**config.mk**
```make
export PLATFORM = ihp-sg13g2
export DESIGN_NAME = seq_divider
export DESIGN_NICKNAME = d
export VERILOG_FILES = /design/src/rtl/seq_divider.sv
export SDC_FILE = /design/constraint.sdc
export NUM_CORES = 1
export LEC_CHECK = 0
export CORE_MARGIN = 35
export CORE_UTILIZATION = 40
export DETAILED_ROUTE_END_ITERATION = 8
export DONT_BUFFER_PORTS = 1
export GPL_ROUTABILITY_DRIVEN = 1
export PLACE_DENSITY = 0.6
export SLEW_MARGIN = 20
export SYNTH_ARGS = -nofsm -noshare
export SYNTH_HDL_FRONTEND = slang
export SYNTH_SLANG_ARGS = --single-unit
```
**constraint.sdc**
```tcl
create_clock -name clk -period 3.7 [get_ports clk]
set_input_delay 0.37 -clock clk [delete_from_list [all_inputs] [get_ports clk]]
set_output_delay 0.37 -clock clk [all_outputs]
set_load 0.005 [all_outputs]
```
**src/rtl/seq_divider.sv**
```systemverilog
// Multi-cycle restoring divider: one quotient bit per clock, start/done handshake.
// Optional macro SEQ_DIVIDER_SIGNED_EN selects two's-complement operands with sign fix-up.
module seq_divider #(
    parameter int width = 8
) (
    input  logic             clk,
    input  logic             reset,
    input  logic             start,
    input  logic [width-1:0] dividend,
    input  logic [width-1:0] divisor,
    output logic             busy,
    output logic             done,
    output logic [width-1:0] quotient,
    output logic [width-1:0] remainder,
    output logic             div_by_zero
);

    localparam int cw = $clog2(width + 1);

    typedef enum logic [1:0] {
        IDLE = 2'd0,
        RUN  = 2'd1,
        DONE = 2'd2
    } state_t;

    state_t           state;
    state_t           next_state;
    logic [cw-1:0]    count;
    logic [width-1:0] rem_w;
    logic [width-1:0] quo_w;
    logic [width-1:0] dvs;
    logic [width:0]   rem_sh;
    logic [width-1:0] diff;
    logic             trial_ok;
    logic [width-1:0] rem_nxt;
    logic [width-1:0] quo_nxt;
    logic [width-1:0] a_mag;
    logic [width-1:0] b_mag;
    logic [width-1:0] q_fix;
    logic [width-1:0] r_fix;
    logic             last_iter;
`ifdef SEQ_DIVIDER_SIGNED_EN
    logic             q_neg;
    logic             r_neg;

    function automatic logic [width-1:0] magnitude(input logic [width-1:0] v);
        return v[width-1] ? (~v + width'(1)) : v;
    endfunction
`endif

    assign last_iter = (count == cw'(width - 1));

    // State register
    always_ff @(posedge clk) begin
        if (reset) begin
            state <= IDLE;
        end else begin
            state <= next_state;
        end
    end

    // Next-state decode
    always_comb begin
        next_state = state;
        case (state)
            IDLE: begin
                if (start) begin
                    next_state = (divisor == {width{1'b0}}) ? DONE : RUN;
                end else begin
                    next_state = IDLE;
                end
            end
            RUN: begin
                if (last_iter) begin
                    next_state = DONE;
                end else begin
                    next_state = RUN;
                end
            end
            DONE:    next_state = IDLE;
            default: next_state = IDLE;
        endcase
    end

    // One subtract/restore iteration. The shifted remainder is width+1 bits; its
    // borrow decision uses the full value, while the kept difference always fits
    // in width bits because it is smaller than the divisor.
    always_comb begin
        rem_sh   = {rem_w, quo_w[width-1]};
        trial_ok = (rem_sh >= {1'b0, dvs});
        diff     = rem_sh[width-1:0] - dvs;
        if (trial_ok) begin
            rem_nxt = diff;
            quo_nxt = {quo_w[width-2:0], 1'b1};
        end else begin
            rem_nxt = rem_sh[width-1:0];
            quo_nxt = {quo_w[width-2:0], 1'b0};
        end
    end

    // Operand magnitudes at capture and sign fix-up at result load
    always_comb begin
`ifdef SEQ_DIVIDER_SIGNED_EN
        a_mag = magnitude(dividend);
        b_mag = magnitude(divisor);
        q_fix = q_neg ? (~quo_nxt + width'(1)) : quo_nxt;
        r_fix = r_neg ? (~rem_nxt + width'(1)) : rem_nxt;
`else
        a_mag = dividend;
        b_mag = divisor;
        q_fix = quo_nxt;
        r_fix = rem_nxt;
`endif
    end

    // Datapath, counters and registered outputs
    always_ff @(posedge clk) begin
        if (reset) begin
            busy        <= 1'b0;
            done        <= 1'b0;
            quotient    <= {width{1'b0}};
            remainder   <= {width{1'b0}};
            div_by_zero <= 1'b0;
            count       <= {cw{1'b0}};
            rem_w       <= {width{1'b0}};
            quo_w       <= {width{1'b0}};
            dvs         <= {width{1'b0}};
`ifdef SEQ_DIVIDER_SIGNED_EN
            q_neg       <= 1'b0;
            r_neg       <= 1'b0;
`endif
        end else begin
            busy <= (next_state == RUN);
            done <= (next_state == DONE);
            case (state)
                IDLE: begin
                    if (start && (divisor == {width{1'b0}})) begin
                        quotient    <= {width{1'b1}};
                        remainder   <= dividend;
                        div_by_zero <= 1'b1;
                    end else if (start) begin
                        rem_w <= {width{1'b0}};
                        quo_w <= a_mag;
                        dvs   <= b_mag;
                        count <= {cw{1'b0}};
`ifdef SEQ_DIVIDER_SIGNED_EN
                        q_neg <= dividend[width-1] ^ divisor[width-1];
                        r_neg <= dividend[width-1];
`endif
                    end
                end
                RUN: begin
                    rem_w <= rem_nxt;
                    quo_w <= quo_nxt;
                    count <= count + cw'(1);
                    if (last_iter) begin
                        quotient    <= q_fix;
                        remainder   <= r_fix;
                        div_by_zero <= 1'b0;
                    end
                end
                default: begin
                end
            endcase
        end
    end

endmodule
```
# After elaboration in Yosys (flattened, before gate mapping)
# Cells that the tools add are included.
[totals]
register_bits = 49
inputBits = 19
output_inout_bits = 19
word_cells = 53
[classes]
addsub = 2
order_cmp = 1
eq_ne = 8
mux = 24
n_bitwise = 1
reduce_logical = 7
[op_table]
columns = ["op", "count"]
rows = [
  ["$mux W8", 9],
  ["$pmux W8 S2", 4],
  ["$ge A9 B8 Y1", 1],
  ["$reduce_and A3 Y1", 3],
  ["$logic_not A8 Y1", 1],
  ["$mux W4", 2],
  ["$ne A2 B2 Y1 const B", 4],
  ["$pmux W4 S2", 1],
  ["$sub A8 B8 Y8", 1],
  ["$mux W2", 3],
  ["$add A4 B1 Y4 const B", 1],
  ["$eq A2 B1 Y1 const B", 2],
  ["$eq A4 B3 Y1 const B", 1],
  ["$pmux W2 S2", 1],
  ["$mux W1", 3],
  ["$eq A2 B2 Y1 const B", 1],
  ["$logic_not A2 Y1", 1],
  ["$pmux W1 S2", 1],
  ["$reduce_bool A2 Y1", 1],
  ["$logic_and A1 B1 Y1", 1],
  ["$not A1 Y1", 1],
]

# Depth between registers and ports, before layout
# Gate-level depths: netlist (run 1).
[logic_depth]
depth_word = 5
ltp_mapped = 9
mapped_depth_nobuf = 7

# Least setup slack after synthesis (run 1)
# Ideal clock, no wire load.
[synth_timing]
path_kind = "input port to flip-flop"
startpoint = "in divisor[0]"
endpoint = "reg dvs[5]"
setup_ns = 0.122
arrival_ns = 1.288
required_ns = 3.578
slack_ns = 2.290
stages = 9
n_path_buf = 2
path_cell_list = "nor4_1 -> nand2_1 -> and2_1 -> buf_1 -> and2_1 -> buf_1 -> nor2_1 -> a21oi_1 -> nor2_1"
[synth_between]
elab_chain_len = 4
[synth_lines]
columns = ["element", "line", "rtl"]
rows = [
  ["from (decl)", "10", "input logic [width-1:0] divisor,"],
  ["$logic_not A8 Y1", "137", "if (start && (divisor == {width{1'b0}})) begin"],
  ["$logic_and A1 B1 Y1", "137", ""],
  ["$not A1 Y1 (no source line)", "-", ""],
  ["$reduce_and A3 Y1 (no source line)", "-", ""],
  ["to (signal assigned)", "127", "dvs <= {width{1'b0}};"],
  ["to (signal assigned)", "144", "dvs <= b_mag;"],
  ["to (decl)", "31", "logic [width-1:0] dvs;"],
]
# Every way passes these cells.
# A chain may end at the register's enable or synchronous reset.

# Final worst setup path (run 1)
[layout_timing]
startpoint = "reg quo_w[7]"
endpoint = "reg remainder[2]"
[layout_between]
elab_chain_len = 4
elab_cells_between_ends = 5
classes_between = "add/sub: 1; order compare: 1; mux: 3"
[layout_lines]
columns = ["element", "line", "rtl"]
rows = [
  ["from (decl)", "30", "logic [width-1:0] quo_w;"],
  ["from (signal assigned)", "126", "quo_w <= {width{1'b0}};"],
  ["from (signal assigned)", "143", "quo_w <= a_mag;"],
  ["from (signal assigned)", "154", "quo_w <= quo_nxt;"],
  ["$sub A8 B8 Y8 / $ge A9 B8 Y1 (equally long branches)", "91, 90", ""],
  ["$mux W8 (*)", "92", "if (trial_ok) begin"],
  ["$mux W8 (*)", "156", "if (last_iter) begin"],
  ["$pmux W8 S2 (*)", "135", "case (state)"],
  ["to (signal assigned)", "122", "remainder <= {width{1'b0}};"],
  ["to (signal assigned)", "139", "remainder <= dividend;"],
  ["to (signal assigned)", "158", "remainder <= r_fix;"],
  ["to (decl)", "14", "output logic [width-1:0] remainder,"],
]
# Every way passes the cells marked *; elsewhere a longest branch is shown, timed or not. The select of a mux whose other input is x is not followed.

==> results.md, run 1 <==
- Yosys warns: 1
- Clock skew: 0.00724 ns
- Design area: 5310 µm²
- Cell Int Power: about 0.84 mW
- Final WS setup: ~2 ns
- Post-CTS Resized: 0
- CP arrival: 1.83 ns
- DP Area: roughly 5200 µm²
- Max-Cap Viols: 0
- Most frequent cells in the layout: nor2_1 (57), dfrbpq_1 (47), tiehi (47), nand2_1 (33), a21oi_1 (30)
- RSZ-0062 raised after global routing: false
- Max VDD drop: ~2.1 mV
- Core area: between 10000 and 15000 µm²
- Metal3 WL: 4400 µm
- Top Metal Used: Metal5
- Iter 0 DRT Violations: ~140
- Area delta synth->final: 9.13%
- Die X: 180 µm
- Largest net degree at the start of global routing: 43
- Mean area per synthesized cell: about 15 µm²
- Antenna cells: 0
- Pre-CTS setup slack: just under 2 ns
- CTS tree: done
- CTS clk-pin slew, worst paths: around 0.050 ns
- Die Footprint: approximately 33000 µm²
- NetSw: 0.186 mW
- Nets: approximately 400
- Ratio of cells with drive above 1 in the final layout: 3.44%
- DRC: 0
- Bufs on Longest Clock Path: 2
- Netlist cell types: 33
- Final Power: a little over 1 mW
- First-pass GRT wire length: ~15000 µm
- Initial antenna violation count: 0
- Total Wirelength: roughly 9500 µm
- Setup violations, final: 0
- Fmax: roughly 580 MHz
- Fill count: 712
- Wirelength per Cell: around 25 µm
- Clock root buffer: buf_4
- Clock share of power: between 10% and 20%
- Worst-margin pin slew: 0.332 ns
- HP Class: input port to flip-flop
- Vias per inst: around 6.0
- DRT antenna net count: 0
- Port-buffer cells: 0
- Crit path kind: flip-flop to flip-flop
- Sw Ratio: a little under a fifth
- Htree depth: 3
- Sequential fraction of the synthesis area: between 40% and 50%
- Syn Inst Count: roughly 320
- Placed insts: 368
- Boundary Pins: 38
- Die Y: 180 µm
- PwrDens: slightly below 200 nW/µm²
- Num rows: 28
- Buffer count from post-CTS setup fixing: 0
- Finished Layout Cells: 378
- Clk sinks: 47
- Fin. max-slew vios: 0
- Most common cell after layout, fill and taps aside: nor2_1
- Sequential share of power: 69.8%
- Vias in the first global route: between 2000 and 2500
- Global placement routability congestion: between 0.5 and 0.6
- CTS Buf Count: 9
- Period Utilization, post-route: about 47%
- Leak pwr: ~400 nW
- Slew Limit Headroom: between 80 and 90%
- Crit path max fanout: 8
- Fin. Hold Viols: 0
- Synthesized area: 4870 µm²
- Initial core utilization: 41.9%
- Pins over their fanout limit: 0
- HPWL Detailed: about 7700 µm
- Logic pwr share: between 10% and 20%
- Seq cells post-synth: 47
- Status: complete, no violations
- DR pass1 iterations: 4
- Worst setup SP type: flip-flop
- N_taps: 0
- Grt ovf: 0
- Final hold slack: 0.191 ns
- Fin crit period: roughly 1.7 ns
- WL Metal4: 157 µm
- Worst EP required: between 3 and 4 ns
- Aggregate global-route resource usage: roughly 4.0%
- Final core utilization: 45.7%
- CP endpoint kind: flip-flop
- Hold-fix buffers, CTS: 0
- Setup TNS: 0 ns
- Metal2 wire length: 4920 µm
- Via count: 2255
- Clock Latency Late Sink: around 0.23 ns
==> power by group through the flow <==
stage                     registers [mW]  clock network [mW]  logic [mW]
after CTS                          0.719               0.209       0.111
after floorplan                    0.725                   0      0.0961
after global routing               0.720               0.230       0.127
final                              0.719               0.198       0.112
after global placement             0.728                   0       0.108
after detailed placement           0.728                   0       0.110
==> area by class of cell <==
class                      count  area [µm²]  area share (%)
multi-input combinational    246        2350            44.2
sequential                    47        2300            43.3
tie                           47         341            6.42
clock buffer                   9         131            2.46
timing repair buffer          17         123            2.32
inverter                      11        59.9            1.13
clock inverter                 1        5.44           0.102
==> logic make-up (layout without fill, tap and decap cells) <==
kind of cell           Yosys count  in the layout  synth area share [%]
AND/OR/NAND/NOR                158            158                  27.4
flip-flops                      47             47                  47.3
AO/OA/AOI/OAI                   68             68                  14.2
other                            1             47                 0.149
XOR/XNOR                        10             10                  2.98
buffers and inverters           28             38                  4.28
multiplexers                    10             10                  3.76
==> layer usage <==
layer / track usage, % / vias to the layer above
Metal1: - / 1209
Metal5: 0 / -
Metal3: 6.73 / 40
Metal4: 0 / 2
Metal2: 9.66 / 1004
==> synth_stat cells <==
| cell | number | share of area, % |
|---|---|---|
| a21o_1 | 4 | 1.0 |
| a21oi_1 | 30 | 5.6 |
| a221oi_1 | 10 | 3.0 |
| a22oi_1 | 2 | 0.45 |
| and2_1 | 3 | 0.56 |
| and2_2 | 1 | 0.22 |
| and3_1 | 1 | 0.26 |
| and4_1 | 1 | 0.30 |
| buf_1 | 14 | 2.1 |
| buf_2 | 1 | 0.19 |
| buf_4 | 1 | 0.30 |
| buf_8 | 1 | 0.48 |
| dfrbpq_1 | 47 | 47 |
| inv_1 | 11 | 1.2 |
| mux2_1 | 9 | 3.4 |
| mux2_2 | 1 | 0.41 |
| nand2_1 | 33 | 4.9 |
| nand2b_1 | 14 | 2.6 |
| nand2b_2 | 1 | 0.30 |
| nand3_1 | 8 | 1.5 |
| nand3b_1 | 2 | 0.52 |
| nand4_1 | 7 | 1.6 |
| nor2_1 | 57 | 8.5 |
| nor2b_1 | 8 | 1.5 |
| nor3_1 | 13 | 2.4 |
| nor4_1 | 2 | 0.45 |
| nor4_2 | 1 | 0.45 |
| o21ai_1 | 22 | 4.1 |
| or2_1 | 4 | 0.75 |
| or4_1 | 2 | 0.60 |
| tiehi | 1 | 0.15 |
| xnor2_1 | 6 | 1.8 |
| xor2_1 | 4 | 1.2 |
==> worst paths after layout <==
path | from | endpoint | slack, ns | cells past startpoint
worst min-delay path | reset | dvs[3]$_SDFFE_PP0P_ | 0.19 | 1
worst max-delay path | quo_w[7]$_SDFFE_PP0P_ | remainder[2]$_SDFFE_PP0P_ | 1.96 | 8
worst min register to register | quotient[0]$_SDFFE_PP0P_ | quotient[0]$_SDFFE_PP0P_ | 0.32 | 2
worst max register to register | quo_w[7]$_SDFFE_PP0P_ | remainder[2]$_SDFFE_PP0P_ | 1.96 | 8
==> registers in the layout, indices dropped and copies added (netlist names) <==
name	flops
state	1
quotient	8
count	4
busy	1
quo_w	8
rem_w	8
remainder	8
div_by_zero	1
dvs	8
==> critical path, stage by stage, from the launching register on <==
cell	delay, ns
dfrbpq_1	0.21
nand2b_2	0.15
a221oi_1	0.28
a22oi_1	0.17
or4_1	0.25
buf_1	0.16
nand3_1	0.08
xnor2_1	0.19
a221oi_1	0.11
Power figures use the tool's default switching activity.
==> run 2, diff against run 1 <==
Settings changed: PLACE_DENSITY 0.6 to 0.62.
Clock period 3.7 ns to 1.4 ns, I/O delays scaled along.
==> run 2 against run 1 <==
Net effect: the run now ends with hold timing, setup timing unresolved; clock power rose to 2.7 times the previous value; sequential share of layout area decreased by 4.5 points; register-to-register slack worse by 2.0 ns; maximum frequency increased by 21%; via count is 10% higher; utilization rose by 5.5 points; final area increased by 12%; routed wire length grew 8.1%; worst setup slack lost 2.0 ns; die area unchanged; hold slack worse by 0.23 ns; largest cell class unchanged; largest power group unchanged.
==> results.md, run 2 (same netlist as run 1, synthesis figures left out) <==
- Status: finished with violations
- Failing checks: hold timing, setup timing
- DP Area: 5480 µm² (+5.8%)
- Final hold slack: -0.0395 ns (-0.231 ns)
- Most frequent cells in the layout: nor2_1 (56), buf_1 (52), tiehi (47), dfrbpq_1 (43), nand2_1 (33)
- Fill count: 711 (-0.14%)
- Fin crit period: 1.44 ns (-0.302 ns)
- Boundary Pins: 38 (unchanged)
- RSZ-0062 raised after global routing: true
- PwrDens: 473 nW/µm² (+140%)
- DR pass1 iterations: 4 (unchanged)
- Antenna cells: 0 (unchanged)
- Final Power: 2.81 mW (+170%)
- Leak pwr: 373 nW (-9.0%)
- Most common cell after layout, fill and taps aside: nor2_1
- Global placement routability congestion: 0.512 (+2.0%)
- DRT antenna net count: 0 (unchanged)
- CTS Buf Count: 9 (unchanged)
- Nets: 457 (+15%)
- CP arrival: 1.54 ns (-0.29 ns)
- Ratio of cells with drive above 1 in the final layout: 8.47% (+5.0 points)
- First-pass GRT wire length: 16400 µm (+8.4%)
- Die Y: 180 µm (unchanged)
- CTS tree: done
- Aggregate global-route resource usage: 4.33% (+0.30 points)
- Fin. max-slew vios: 0 (unchanged)
- Clock skew: 0.00329 ns (-0.00395 ns)
- Max-Cap Viols: 0 (unchanged)
- Worst EP required: 1.50 ns (-2.29 ns)
- Worst-margin pin slew: 0.287 ns (-0.0457 ns)
- Die Footprint: 32500 µm² (unchanged)
- CTS clk-pin slew, worst paths: 0.05 ns (about the same)
- Via count: 2481 (+10%)
- Initial antenna violation count: 0 (unchanged)
- Crit path kind: flip-flop to flip-flop
- Final WS setup: -0.0357 ns (-2.00 ns)
- Critical path, cell by cell: nand2b_2, a221oi_1, buf_2, a22oi_1, or4_1, and2_2, and4_1, nor4_2
- Clk sinks: 47 (unchanged)
- Iter 0 DRT Violations: 140 (+1.4%)
- Clock root buffer: buf_4
- Fmax: 697 MHz (+21%)
- Total Wirelength: 10300 µm (+8.1%)
- Pins over their fanout limit: 0 (unchanged)
- Crit-path max cell delay: 0.31 ns (+0.03 ns)
- Max VDD drop: 6.90 mV (+220%)
- Num rows: 28 (unchanged)
- GRT Metal2 Usage: 10.3% (+0.67 points)
- N_taps: 0 (unchanged)
- Bufs on Longest Clock Path: 2 (unchanged)
- Initial core utilization: 41.9% (unchanged)
- Area delta synth->final: 22.3%
- Worst setup SP type: flip-flop
- Htree depth: 3 (unchanged)
- Slew Limit Headroom: 88.6% (+1.8 points)
- Period Utilization, post-route: 103% (+56 points)
- Routing usage on Metal3: 7.29% (+0.55 points)
- Gr busiest metal: Metal2
- Design area: 5950 µm² (+12%)
- Die X: 180 µm (unchanged)
- DRC: 0 (unchanged)
- Highest-delay cell along the critical path: or4_1
- Wirelength per Cell: 23.5 µm (-6.5%)
- Fin. Hold Viols: 25 (+25)
- CP endpoint kind: flip-flop
- HPWL Detailed: 8250 µm (+7.5%)
- Hold-fix buffers, CTS: 12 (+12)
- Metal4 Track Usage GR: 0% (unchanged)
- Core area: 11600 µm² (unchanged)
- Clock Latency Late Sink: 0.23 ns (about the same)
- Largest net degree at the start of global routing: 43 (unchanged)
- HP Class: input port to flip-flop
- Port-buffer cells: 0 (unchanged)
- Setup violations, final: 8 (+8)
- Grt ovf: 0 (unchanged)
- Crit path max fanout: 8 (unchanged)
- Vias per inst: 5.68 (-4.8%)
- Vias in the first global route: 2563 (+11%)
==> run 2: cell count changes in the layout (fill, tap and decap cells not counted), moves of 4 or more <==
cell,change
buf_1,+35
dfrbpq_1,-4
dfrbpq_2,+4
dlygate4sd3_1,+12
buf_2,+8
==> run 2: routing by layer <==
| metal | up-vias | wire length (µm) |
|---|---|---|
| Metal5 | - | 0 |
| Metal4 | 0 | 144 |
| Metal3 | 36 | 4770 |
| Metal2 | 1114 | 5360 |
| Metal1 | 1331 | - |
==> run 2: cell type report <==
type / instances / area, µm² / area share, %
Multi-Input combinational cell: 246 / 2390 / 40.1
Sequential cell: 47 / 2310 / 38.8
Timing Repair Buffer: 76 / 722 / 12.1
Tie cell: 47 / 341 / 5.73
Clock buffer: 9 / 131 / 2.19
Inverter: 11 / 59.9 / 1.01
Clock inverter: 1 / 5.44 / 0.0914
==> run 2: timing repair <==
| action | 4_1_cts | 5_1_grt |
|---|---|---|
| endpoints found under the setup margin | 11 | 30 |
| hold endpoints to repair | 34 | 24 |
| setup buffers | 6 | 3 |
| gates resized for setup | 3 | 16 |
| pin swaps | 10 | 18 |
==> run 2: worst paths after layout <==
| check | start | to | slack, ns | cells after the start |
|---|---|---|---|---|
| setup / recovery | quo_w[7]$_SDFFE_PP0P_ | remainder[5]$_SDFFE_PP0P_ | -0.04 | 8 |
| setup reg to reg | quo_w[7]$_SDFFE_PP0P_ | remainder[5]$_SDFFE_PP0P_ | -0.04 | 8 |
| hold reg to reg | quotient[0]$_SDFFE_PP0P_ | quotient[0]$_SDFFE_PP0P_ | 0.32 | 2 |
| hold / removal | reset | dvs[4]$_SDFFE_PP0P_ | -0.04 | 1 |
==> run 2: power by group <==
group	switching (mW)	internal, mW
registers	0.0233	1.87
logic	0.205	0.182
clock network	0.292	0.239
total	0.520	2.29
==> run 2: critical path, delay by kind of cell (launching register included) <==
kind	cells	cell delay [ns]
flip-flops	1	0.18
AO/OA/AOI/OAI	2	0.22
AND/OR/NAND/NOR	5	0.78
buffers and inverters	1	0.12
==> run 2: metrics by stage <==
stage	util, %	instances	worst slack [ns]	TNS, ns
floorplan	-	368	0.0108	0
global placement	47.1	406	-0.0201	-0.0292
detailed placement	47.1	406	-0.0546	-0.258
CTS	50.4	434	-0.0150	-0.0150
global route	51.2	437	-0.121	-1.35
finish	51.2	437	-0.0357	-0.132
==> run 3, diff against run 2 <==
Settings changed: PLACE_DENSITY 0.62 to unset, SETUP_SLACK_MARGIN set to 0.3.
==> run 3 against run 2 <==
Net effect: the run still ends with hold timing, setup timing unresolved; sequential share of layout area decreased by 0.20 points; critical endpoint is now remainder[7]$_SDFFE_PP0P_; worst setup slack improved by 0.0036 ns; first-iteration DRC count is 21% higher; via count increased by 0.73%; largest cell class unchanged.
==> results.md, run 3 (same netlist as run 1, synthesis figures left out) <==
- Most frequent cells in the layout: buf_1 (50), tiehi (47), nor2_1 (43), dfrbpq_1 (41), nand2_1 (33)
- Core area: 11600 µm² (unchanged)
- PwrDens: 468 nW/µm² (-0.87%)
- Buffers plus inverters on the worst setup path: 1 (unchanged)
- Clock skew: 0.00742 ns (+0.00413 ns)
- Die Footprint: 32500 µm² (unchanged)
- Worst setup SP type: flip-flop
- N_taps: 0 (unchanged)
- Die X: 180 µm (unchanged)
- Fill count: 680 (-4.4%)
- Most common cell after layout, fill and taps aside: buf_1
- Boundary Pins: 38 (unchanged)
- Worst EP required: 1.48 ns (-0.02 ns)
- Largest net degree at the start of global routing: 43 (unchanged)
- Gr busiest metal: Metal2
- Fin crit period: 1.43 ns (-0.00361 ns)
- Hold-critical path depth: 1 (unchanged)
- Final core utilization: 51.5% (+0.34 points)
- Pre-CTS setup slack: -0.0500 ns (+0.00456 ns)
- Clock root buffer: buf_4
- Initial core utilization: 41.9% (unchanged)
- Fin. max-slew vios: 0 (unchanged)
- Fin. Hold Viols: 36 (+44%)
- Htree depth: 3 (unchanged)
- Final WS setup: -0.0321 ns (+0.00361 ns)
- CTS clk-pin slew, worst paths: 0.05 ns (about the same)
- Aggregate global-route resource usage: 4.34% (+0.0058 points)
- Crit path kind: flip-flop to flip-flop
- Register-to-Register Path Depth: 8 (unchanged)
- Critical path, cell by cell: nand2b_2, a221oi_1, buf_2, a21o_1, a221oi_1, nor3_2, mux2_1, a221oi_1
- Top delay family on crit path: compound AO/OA/AOI/OAI gates
- Total Wirelength: 10700 µm (+4.4%)
- CP endpoint kind: flip-flop
- GRT Metal2 Usage: 11.0% (+0.69 points)
- Area delta synth->final: 23.1%
- Vias per inst: 5.83 (+2.6%)
- Initial antenna violation count: 0 (unchanged)
- Slew Limit Headroom: 89.6% (+0.99 points)
- Bufs on Longest Clock Path: 2 (unchanged)
- Clk sinks: 47 (unchanged)
- HPWL Detailed: 8080 µm (-2.0%)
- Max-Cap Viols: 0 (unchanged)
- First-pass GRT wire length: 16100 µm (-1.8%)
- RSZ-0062 raised after global routing: true
- CTS Buf Count: 9 (unchanged)
- CP Depth: 8 (unchanged)
- Routing usage on Metal3: 6.74% (-0.54 points)
- Iter 0 DRT Violations: 170 (+21%)
- Num rows: 28 (unchanged)
- Setup violations, final: 3 (-5)
- Fmax: 698 MHz (+0.25%)
- Failing checks: hold timing, setup timing
- Via count: 2499 (+0.73%)
- Status: finished with violations
- Wirelength per Cell: 25.0 µm (+6.4%)
- Die Y: 180 µm (unchanged)
- Grt ovf: 0 (unchanged)
- DRT antenna net count: 0 (unchanged)
- Metal4 Track Usage GR: 0.0264% (+0.026 points)
- Highest-delay cell along the critical path: mux2_1
- Global placement routability congestion: 0.502 (-2.0%)
- Crit-path max cell delay: 0.20 ns (-0.11 ns)
- DP Area: 5390 µm² (-1.6%)
- Pins over their fanout limit: 0 (unchanged)
- Clock Latency Late Sink: 0.23 ns (about the same)
- Period Utilization, post-route: 102% (-0.26 points)
- Crit path max fanout: 3 (-5)
- CTS tree: done
- CP most frequent cell: a221oi_1
- Leak pwr: 377 nW (+1.1%)
- Nets: 449 (-1.8%)
- Vias in the first global route: 2454 (-4.3%)
- HP Class: input port to flip-flop
- DRC: 0 (unchanged)
- DR pass1 iterations: 4 (unchanged)
- Reg area: 2310 µm² (+0.16%)
- Port-buffer cells: 0 (unchanged)
- Multi-input gate area: 2500 µm² (+4.7%)
- Setup TNS: -0.0485 ns (+0.0832 ns)
- Antenna cells: 0 (unchanged)
- CP arrival: 1.52 ns (-0.02 ns)
- Worst-margin pin slew: 0.262 ns (-0.0249 ns)
- Ratio of cells with drive above 1 in the final layout: 16.3% (+7.9 points)
- Max VDD drop: 5.39 mV (-22%)
- Design area: 5990 µm² (+0.67%)
- Final hold slack: -0.0428 ns (-0.00325 ns)
[run 3: report_power, final]
group | total (mW) | internal (mW) | switching [mW]
combinational | 0.378 | 0.166 | 0.212
clock | 0.531 | 0.239 | 0.292
sequential | 1.90 | 1.87 | 0.0251
[run 3: worst register-to-register path, stage by stage (launching register included)]
cell,delay [ns]
dfrbpq_1,0.18
nand2b_2,0.10
a221oi_1,0.17
buf_2,0.13
a21o_1,0.13
a221oi_1,0.11
nor3_2,0.10
mux2_1,0.20
a221oi_1,0.16
[run 3: routing by layer]
| metal | up-vias | routed length [µm] |
|---|---|---|
| Metal1 | 1312 | - |
| Metal2 | 1128 | 5720 |
| Metal3 | 56 | 4690 |
| Metal4 | 3 | 296 |
| Metal5 | - | 24 |
[run 3: cell type report]
type                    count  area share (%)
tie cells                  47            5.69
clock buffers               9            2.18
multi-input cells         246            41.7
repair buffers             68            10.8
clock inverters             1          0.0908
inverters                  11           0.999
flip-flops and latches     47            38.6
[run 3: final timing paths]
kind,end,startpoint,slack [ns]
setup reg to reg,remainder[7]$_SDFFE_PP0P_,quo_w[7]$_SDFFE_PP0P_,-0.03
hold / removal,dvs[3]$_SDFFE_PP0P_,reset,-0.04
setup / recovery,remainder[7]$_SDFFE_PP0P_,quo_w[7]$_SDFFE_PP0P_,-0.03
hold reg to reg,quotient[2]$_SDFFE_PP0P_,quotient[2]$_SDFFE_PP0P_,0.32
[run 3: what timing repair did]
item | 4_1_cts | 5_1_grt
setup endpoints to repair | 25 | 38
endpoints found under the hold margin | 33 | 36
setup buffers | 16 | 10
pin swaps | 10 | 15
gates cloned | 0 | 0
resized for setup | 9 | 44
[run 3: through the flow]
| stage | hold WS (ns) | total power [mW] | std cells |
|---|---|---|---|
| finish | -0.0428 | 2.81 | 429 |
| global route | -0.0625 | 2.92 | 429 |
| CTS | -0.0417 | 2.80 | 419 |
| detailed placement | 0.218 | 2.24 | 393 |
| global placement | 0.216 | 2.23 | 393 |
| floorplan | 0.246 | 2.18 | 368 |
